File: config.mk
export PLATFORM = ihp-sg13g2
export DESIGN_NAME = tqvp_byte_pulse_gen
export DESIGN_NICKNAME = d
export VERILOG_FILES = /design/src/rtl/tqvp_byte_pulse_gen.sv
export SDC_FILE = /design/constraint.sdc
export NUM_CORES = 1
export LEC_CHECK = 0
export BUFFER_PORTS_ARGS = -buffer_cell sg13g2_buf_4
export CAP_MARGIN = 20
export CORE_ASPECT_RATIO = 1.2
export CORE_UTILIZATION = 55
export CTS_CLUSTER_DIAMETER = 200
export DETAILED_ROUTE_END_ITERATION = 7
export PLACE_DENSITY = 0.71
export SLEW_MARGIN = 10
export SYNTH_ARGS = -nofsm -noshare
export SYNTH_HDL_FRONTEND = slang
export SYNTH_SLANG_ARGS = --single-unit
export TNS_END_PERCENT = 100
File: constraint.sdc
create_clock -name clk -period 2 [get_ports clk]
set_input_delay 0.1 -clock clk [delete_from_list [all_inputs] [get_ports clk]]
set_output_delay 0.1 -clock clk [all_outputs]
set_load 0.02 [all_outputs]
File: src/rtl/tqvp_byte_pulse_gen.sv
// TinyQV byte peripheral with up to four 2A03-style pulse channels.
// Each channel has a period timer, an 8-step duty sequencer, an enable and a length counter.
module tqvp_byte_pulse_gen #(
  parameter int NUM_CH     = 4,
  parameter int TIMER_W    = 11,
  parameter int PRESCALE   = 1,
  parameter int MIN_PERIOD = 8
) (
  input  logic       clk,
  input  logic       rst_n,
  input  logic [7:0] ui_in,
  output logic [7:0] uo_out,
  input  logic [3:0] address,
  input  logic       data_write,
  input  logic [7:0] data_in,
  output logic [7:0] data_out
);

  localparam int PW   = (PRESCALE > 1) ? $clog2(PRESCALE) : 1;
  localparam int HI_W = TIMER_W - 8;

  localparam logic [1:0] SEL_CTRL = 2'd0;
  localparam logic [1:0] SEL_PLO  = 2'd1;
  localparam logic [1:0] SEL_PHI  = 2'd2;
  localparam logic [1:0] SEL_LEN  = 2'd3;

  // Bit n of the returned pattern is the output level during sequencer step n.
  function automatic logic duty_bit(input logic [1:0] duty, input logic [2:0] step);
    logic [7:0] pat;
    case (duty)
      2'd0:    pat = 8'b0000_0010;
      2'd1:    pat = 8'b0000_0110;
      2'd2:    pat = 8'b0001_1110;
      2'd3:    pat = 8'b1111_1001;
      default: pat = 8'b0000_0000;
    endcase
    return pat[step];
  endfunction

  logic [PW-1:0] presc_r;
  logic          tick_s;
  logic [1:0]    sel_s;
  logic [4:0]    rd_idx_s;
  logic [31:0]   ctrl_bus_s;
  logic [31:0]   plo_bus_s;
  logic [31:0]   phi_bus_s;
  logic [31:0]   len_bus_s;
  logic [3:0]    pulse_s;
  logic [3:0]    active_s;
  logic          unused_s;

  assign unused_s = ^ui_in;
  assign sel_s    = address[1:0];
  assign rd_idx_s = {address[3:2], 3'b000};
  assign tick_s   = (presc_r == PW'(PRESCALE - 1));

  // Global prescaler shared by all channel timers.
  always_ff @(posedge clk or negedge rst_n) begin
    if (!rst_n) begin
      presc_r <= {PW{1'b0}};
    end else if (tick_s) begin
      presc_r <= {PW{1'b0}};
    end else begin
      presc_r <= presc_r + PW'(1);
    end
  end

  for (genvar i = 0; i < 4; i++) begin : ch_g
    if (i < NUM_CH) begin : impl_g
      logic [1:0]         duty_r;
      logic               enable_r;
      logic               halt_r;
      logic [TIMER_W-1:0] period_r;
      logic [TIMER_W-1:0] timer_r;
      logic [2:0]         step_r;
      logic [7:0]         length_r;
      logic               hit_s;

      assign hit_s = data_write && (address[3:2] == 2'(i));

      // Register writes, restart and the timer/sequencer/length advance.
      // A LENGTH write takes priority over any same-edge decrement or advance.
      always_ff @(posedge clk or negedge rst_n) begin
        if (!rst_n) begin
          duty_r   <= 2'd0;
          enable_r <= 1'b0;
          halt_r   <= 1'b0;
          period_r <= {TIMER_W{1'b0}};
          timer_r  <= {TIMER_W{1'b0}};
          step_r   <= 3'd0;
          length_r <= 8'd0;
        end else begin
          if (hit_s && (sel_s == SEL_CTRL)) begin
            duty_r   <= data_in[7:6];
            enable_r <= data_in[5];
            halt_r   <= data_in[4];
          end
          if (hit_s && (sel_s == SEL_PLO)) begin
            period_r[7:0] <= data_in;
          end
          if (hit_s && (sel_s == SEL_PHI)) begin
            period_r[TIMER_W-1:8] <= data_in[HI_W-1:0];
          end
          if (hit_s && (sel_s == SEL_LEN)) begin
            length_r <= data_in;
            step_r   <= 3'd0;
            timer_r  <= period_r;
          end else if (!enable_r) begin
            step_r  <= 3'd0;
            timer_r <= period_r;
          end else if (tick_s) begin
            if (timer_r == {TIMER_W{1'b0}}) begin
              timer_r <= period_r;
              step_r  <= step_r + 3'd1;
              if ((step_r == 3'd7) && !halt_r && (length_r != 8'd0)) begin
                length_r <= length_r - 8'd1;
              end
            end else begin
              timer_r <= timer_r - TIMER_W'(1);
            end
          end
        end
      end

      assign active_s[i] = enable_r & (halt_r | (length_r != 8'd0))
                         & (period_r >= TIMER_W'(MIN_PERIOD));
      assign pulse_s[i]  = active_s[i] & duty_bit(duty_r, step_r);

      assign ctrl_bus_s[i*8 +: 8] = {duty_r, enable_r, halt_r, 4'b0000};
      assign plo_bus_s[i*8 +: 8]  = period_r[7:0];
      assign phi_bus_s[i*8 +: 8]  = 8'(period_r[TIMER_W-1:8]);
      assign len_bus_s[i*8 +: 8]  = length_r;
    end else begin : none_g
      assign active_s[i]          = 1'b0;
      assign pulse_s[i]           = 1'b0;
      assign ctrl_bus_s[i*8 +: 8] = 8'h00;
      assign plo_bus_s[i*8 +: 8]  = 8'h00;
      assign phi_bus_s[i*8 +: 8]  = 8'h00;
      assign len_bus_s[i*8 +: 8]  = 8'h00;
    end
  end

  assign uo_out = {active_s, pulse_s};

  // Combinational readback of the addressed register; absent channels read zero.
  always_comb begin
    data_out = 8'h00;
    case (sel_s)
      SEL_CTRL: data_out = ctrl_bus_s[rd_idx_s +: 8];
      SEL_PLO:  data_out = plo_bus_s[rd_idx_s +: 8];
      SEL_PHI:  data_out = phi_bus_s[rd_idx_s +: 8];
      SEL_LEN:  data_out = len_bus_s[rd_idx_s +: 8];
      default:  data_out = 8'h00;
    endcase
  end

endmodule
* Word-level counts from Yosys, hierarchy flattened
Index checks and enable logic that the tools add are counted.
Word-level totals: bits in registers 149, bits of input ports 23, output and inout bits 16, word-level logic and storage cells 240
Cells by class: add/sub/neg operators 13, magnitude comparators 8, equal/unequal tests 34, shift operators 4, muxes and demuxes 66, bitwise operators 16, reduce and logical (&&, ||, !) cells 66
Operators by type and width (number):
- 11-bit 2-to-1 mux | 16
- 8-bit 2-to-1 mux | 20
- 8-bit one-hot mux with 4 select lines | 5
- 32-bit by 6-bit variable part select with 8-bit output | 4
- 3-bit 2-to-1 mux | 16
- 11-bit by 4-bit >= comparator with 1-bit output, second input constant | 4
- 11-bit logical NOT | 4
- 11-bit by 1-bit subtractor with 11-bit output, second input constant | 4
- 8-bit nonzero test | 4
- 8-bit by 1-bit subtractor with 8-bit output, second input constant | 4
- 1-bit logical AND | 28
- 2-bit equality test, second input constant | 12
- 2-bit nonzero test | 12
- 3-bit by 4-bit less-than comparator with 1-bit output, second input constant | 4
- 4-bit AND reduction | 4
- 3-bit by 1-bit adder with 3-bit output, second input constant | 4
- 1-bit AND | 12
- 1-bit binary-select mux with 3-bit select | 4
- 2-bit by 1-bit equality test with 1-bit output, second input constant | 6
- 3-bit equality test, second input constant | 4
- 2-bit logical NOT | 6
- 3-bit by 1-bit != test with 1-bit output, second input constant | 4
- 3-bit by 2-bit != test with 1-bit output, second input constant | 4
- 2-bit by 1-bit != test with 1-bit output, second input constant | 4
- other kinds (5) | 18

* Longest topological paths before layout
word-level depth 8, mapped depth 9, gate-level depth less buffers 5

* Worst setup path after synthesis
Ideal clock, no wire load.
path kind reg2reg, start point reg ch_g[0].impl_g.timer_r[0], end point reg ch_g[0].impl_g.length_r[4], arrival 1.146 ns, data required time 1.881 ns, path slack 0.735 ns, cell stages (with the launch flop) 9, clock period less this slack 1.265 ns, cell sequence dfrbpq_1 -> or4_1 -> buf_4 -> nor4_2 -> buf_8 -> nand4_1 -> buf_4 -> or4_1 -> nand3_1
On the way: word-level cells in the longest chain between the ends 3
RTL lines:
- start: declaration | RTL line 74 | logic [TIMER_W-1:0] timer_r;
- start signal: assignment | RTL line 89 | timer_r <= {TIMER_W{1'b0}};
- start signal: assignment | RTL line 107 | timer_r <= period_r;
- start signal: assignment | RTL line 110 | timer_r <= period_r;
- 11-bit logical NOT | RTL line 112 | if (timer_r == {TIMER_W{1'b0}}) begin
- 2-bit nonzero test (no source line)
- 4-bit AND reduction (no source line)
- end signal: assignment | RTL line 105 | length_r <= data_in;
- end signal: assignment | RTL line 116 | length_r <= length_r - 8'd1;
- end: declaration | RTL line 76 | logic [7:0] length_r;
Every way passes these cells. A chain may end at the register's enable or synchronous reset.

* Worst setup path in the final report
start point reg ch_g[3].impl_g.length_r[0], end point out uo_out[3]
On the way: word-level cells in the longest chain between the ends 5
RTL lines:
- start: declaration | RTL line 76
- start signal: assignment | RTL line 105
- start signal: assignment | RTL line 116
- 8-bit nonzero test | RTL line 125 | assign active_s[i] = enable_r & (halt_r | (length_r != 8'd0))
- 1-bit OR | RTL line 125
- 1-bit AND | RTL line 125
- 1-bit AND | RTL line 126 | & (period_r >= TIMER_W'(MIN_PERIOD));
- 1-bit AND | RTL line 127 | assign pulse_s[i] = active_s[i] & duty_bit(duty_r, step_r);
- end: declaration | RTL line 12 | output logic [7:0] uo_out,
Every way passes these cells.

==> out/metrics.csv <==
stage,metric,value,unit
power,p_total,10.9,mW
power,power_per_cell_area,638,nW/um^2
setup_path,critPathRequiredTime,1.90,ns
detailed_routing,via_per_inst,7.08,
timing,fin_ws,0.204,ns
final_layout,num-nets-final,937,
placement,io_buffers,30,
synthesis,ys.flop_type,dfrbpq_1,
synthesis,synth.largest_area_cell,dfrbpq_1,
synthesis,synth_area,15200,sq um
synthesis,synth_most_common_cell,dfrbpq_1,
timing,fin_crit,1.80,ns
floorplanning,fp.dieH,217,um
synthesis,syn_avg_cell_area,18.3,sq um
detailed_routing,dr.pass1.iters,4,
timing,fin_crit_sh,0.898,
floorplanning,io_pins,39,
floorplanning,chipWidth,187,um
floorplanning,nWellTaps,0,
grt,grt_overflow,0,
final_layout,fillers,1278,
clocking,cts_sinks,148,
synthesis,synth_seq_cells,148,
placement,dpl.hpwl,23.2,mm
detailed_routing,drc_errors,0,
timing,finalMaxSlewViolations,0,
clocking,cts_made_buffers,49,
timing,rsz0062_at_grt,false,
synthesis,yosys_warnings,1,
synthesis,synth_commonest_cells,"148 x dfrbpq_1, 80 x mux2_1, 79 x o21ai_1, 65 x nand2_1, 59 x nor2_1",
synthesis,ys_seq_area_frac,0.477,
clocking,cts_root_buf,buf_8,
final_layout,utilization,0.638,
detailed_routing,vias,6541,
detailed_routing,drt-initial-drc-count,467,
clocking,cts_resized,0,
final_layout,area_growth,12.8,%
placement,post-place-ws,0.415,ns
setup_path,worstSetupPathType,reg -> out,
grt,grt_pass1_wl,46.6,mm
placement,dpl-instance-area,15400,sq um
timing,skew,0.00851,ns
floorplanning,rows,47,
synthesis,synth_top_area_share,0.477,
final_layout,drive_above_1_share,0.105,
timing,setup_tns,0,ns
flow_run,maxCapViolations,0,
timing,worst_slew_pin_slew,0.494,ns
setup_path,cp-end-kind,primary output,
clocking,cts_tree,built,
timing,max_freq,557,MHz
setup_path,crit_fanout,5,
clocking,clock_latency,0.37,ns
power,ir_drop,0.00587,V
synthesis,netlist_instances,828,
floorplanning,coreArea,26900,sq um
clocking,htreeDepth,5,
synthesis,synth.distinct_cells,34,
clocking,cts_setup_buffers,0,
timing,slew_headroom,0.803,
final_layout,final_cell_count_no_fill,924,
grt,grt_pass1_vias,6489,
setup_path,start_kind,flop,
detailed_routing,wirelength,30.4,mm
timing,fin_hold_ws,0.177,ns
power,power_leakage,731,nW
detailed_routing,wl_per_cell,32.9,um
synthesis,ys_top_cells_by_area,"dfrbpq_1 48%, mux2_1 9.6%, mux4_1 5.8%, o21ai_1 4.7%, xnor2_1 3.6%",
setup_path,cp.arrival,1.70,ns
timing,drv_fanout,1,
grt,grt_max_degree,17,
timing,hold_viol,0,
grt,grt_use_total,0.101,
placement,place_inst,854,
outcome,violations,fanout limit,
grt,antenna_found_initial,0,
floorplanning,dieArea,40500,sq um
floorplanning,start_util,0.565,
timing,finalSetupViolations,0,
clocking,clockBufferDepth,3,
outcome,status,finished with violations,
hold_path,min_path_type,in -> reg,
final_layout,diodes,0,
detailed_routing,antenna_left,0,
placement,gp_congestion,0.496,
clocking,path_clk_slew,0.03,ns
synthesis,syn_nets,851,
final_layout,fin_area,17100,sq um
==> state kept, by name (all words and copies together) (netlist names) <==
| signal | flops |
|---|---|
| ch_g.impl_g.timer_r | 44 |
| ch_g.impl_g.step_r | 12 |
| ch_g.impl_g.length_r | 32 |
| ch_g.impl_g.duty_r | 8 |
| ch_g.impl_g.enable_r | 4 |
| ch_g.impl_g.halt_r | 4 |
| ch_g.impl_g.period_r | 44 |
==> worst max-delay path: stages (launching register included) <==
cell	delay, ns
dfrbpq_1	0.22
nor4_1	0.31
nand3b_1	0.34
or2_1	0.18
and3_1	0.11
nor2b_1	0.08
buf_4	0.08
==> report_power, final <==
group	internal, mW	switching (mW)
clock network	2.39	1.03
registers	5.10	0.634
logic	0.959	0.826
total	8.44	2.49
==> worst paths after layout <==
path | from | to | slack, ns | depth (start not counted)
max in group asynchronous | rst_n | ch_g[1].impl_g.length_r[2] | 1.00 | 5
min in group asynchronous | rst_n | ch_g[0].impl_g.period_r[2] | 0.34 | 2
max reg2reg | ch_g[2].impl_g.timer_r[0] | ch_g[2].impl_g.length_r[2] | 0.38 | 6
max | ch_g[3].impl_g.length_r[0] | uo_out[3] | 0.20 | 6
min | address[3] | ch_g[1].impl_g.timer_r[10] | 0.18 | 5
min reg2reg | ch_g[1].impl_g.period_r[0] | ch_g[1].impl_g.timer_r[0] | 0.31 | 2
==> metal layers <==
metal   up-vias  GRT usage  wire length, um
Metal5        -          0               21
Metal4        3    0.00543             1660
Metal3      204      0.151            12500
Metal2     3102      0.259            16200
Metal1     3232          -                -
==> logic make-up (layout without fill, tap and decap cells) <==
group	count (synthesis)	in the layout	share of synthesized area
AO/OA/AOI/OAI	124	124	0.0780
XOR/XNOR	56	56	0.0535
buffers and inverters	103	199	0.0571
flip-flops	148	148	0.477
multiplexers	103	103	0.153
AND/OR/NAND/NOR	294	294	0.181
==> cell type report <==
cell class	instances	area [sq um]	area share
timing repair buffer	100	1040	0.0608
multi-input combinational	577	7070	0.413
clock buffer	49	1500	0.0878
inverter	38	207	0.0121
clock inverter	12	65.3	0.00381
sequential	148	7250	0.423
==> repair_timing <==
item | in CTS | in global routing
hold buffers | 9 | 0
endpoints found under the setup margin | 0 | 0
endpoints found under the hold margin | 45 | 0
==> layout by cell type (no fill, tap or decap), types with 6 or more instances in the layout <==
| master | netlist | routed |
|---|---|---|
| a21oi_1 | 25 | 25 |
| a22oi_1 | 12 | 12 |
| and2_1 | 10 | 10 |
| buf_1 | 32 | 55 |
| buf_16 | 0 | 16 |
| buf_4 | 13 | 31 |
| buf_8 | 4 | 33 |
| dfrbpq_1 | 148 | 148 |
| dlygate4sd3_1 | 0 | 9 |
| inv_1 | 38 | 50 |
| mux2_1 | 80 | 80 |
| mux4_1 | 23 | 23 |
| nand2_1 | 65 | 65 |
| nand2b_1 | 16 | 16 |
| nand3_1 | 14 | 14 |
| nand3b_1 | 6 | 6 |
| nand4_1 | 6 | 6 |
| nor2_1 | 59 | 59 |
| nor2b_1 | 19 | 19 |
| nor3_1 | 16 | 16 |
| nor4_1 | 34 | 34 |
| nor4_2 | 7 | 7 |
| o21ai_1 | 79 | 79 |
| or2_1 | 14 | 14 |
| or3_1 | 8 | 8 |
| or4_1 | 8 | 8 |
| xnor2_1 | 38 | 38 |
| xor2_1 | 18 | 18 |
No activity file was read; power rests on OpenSTA's default activity.
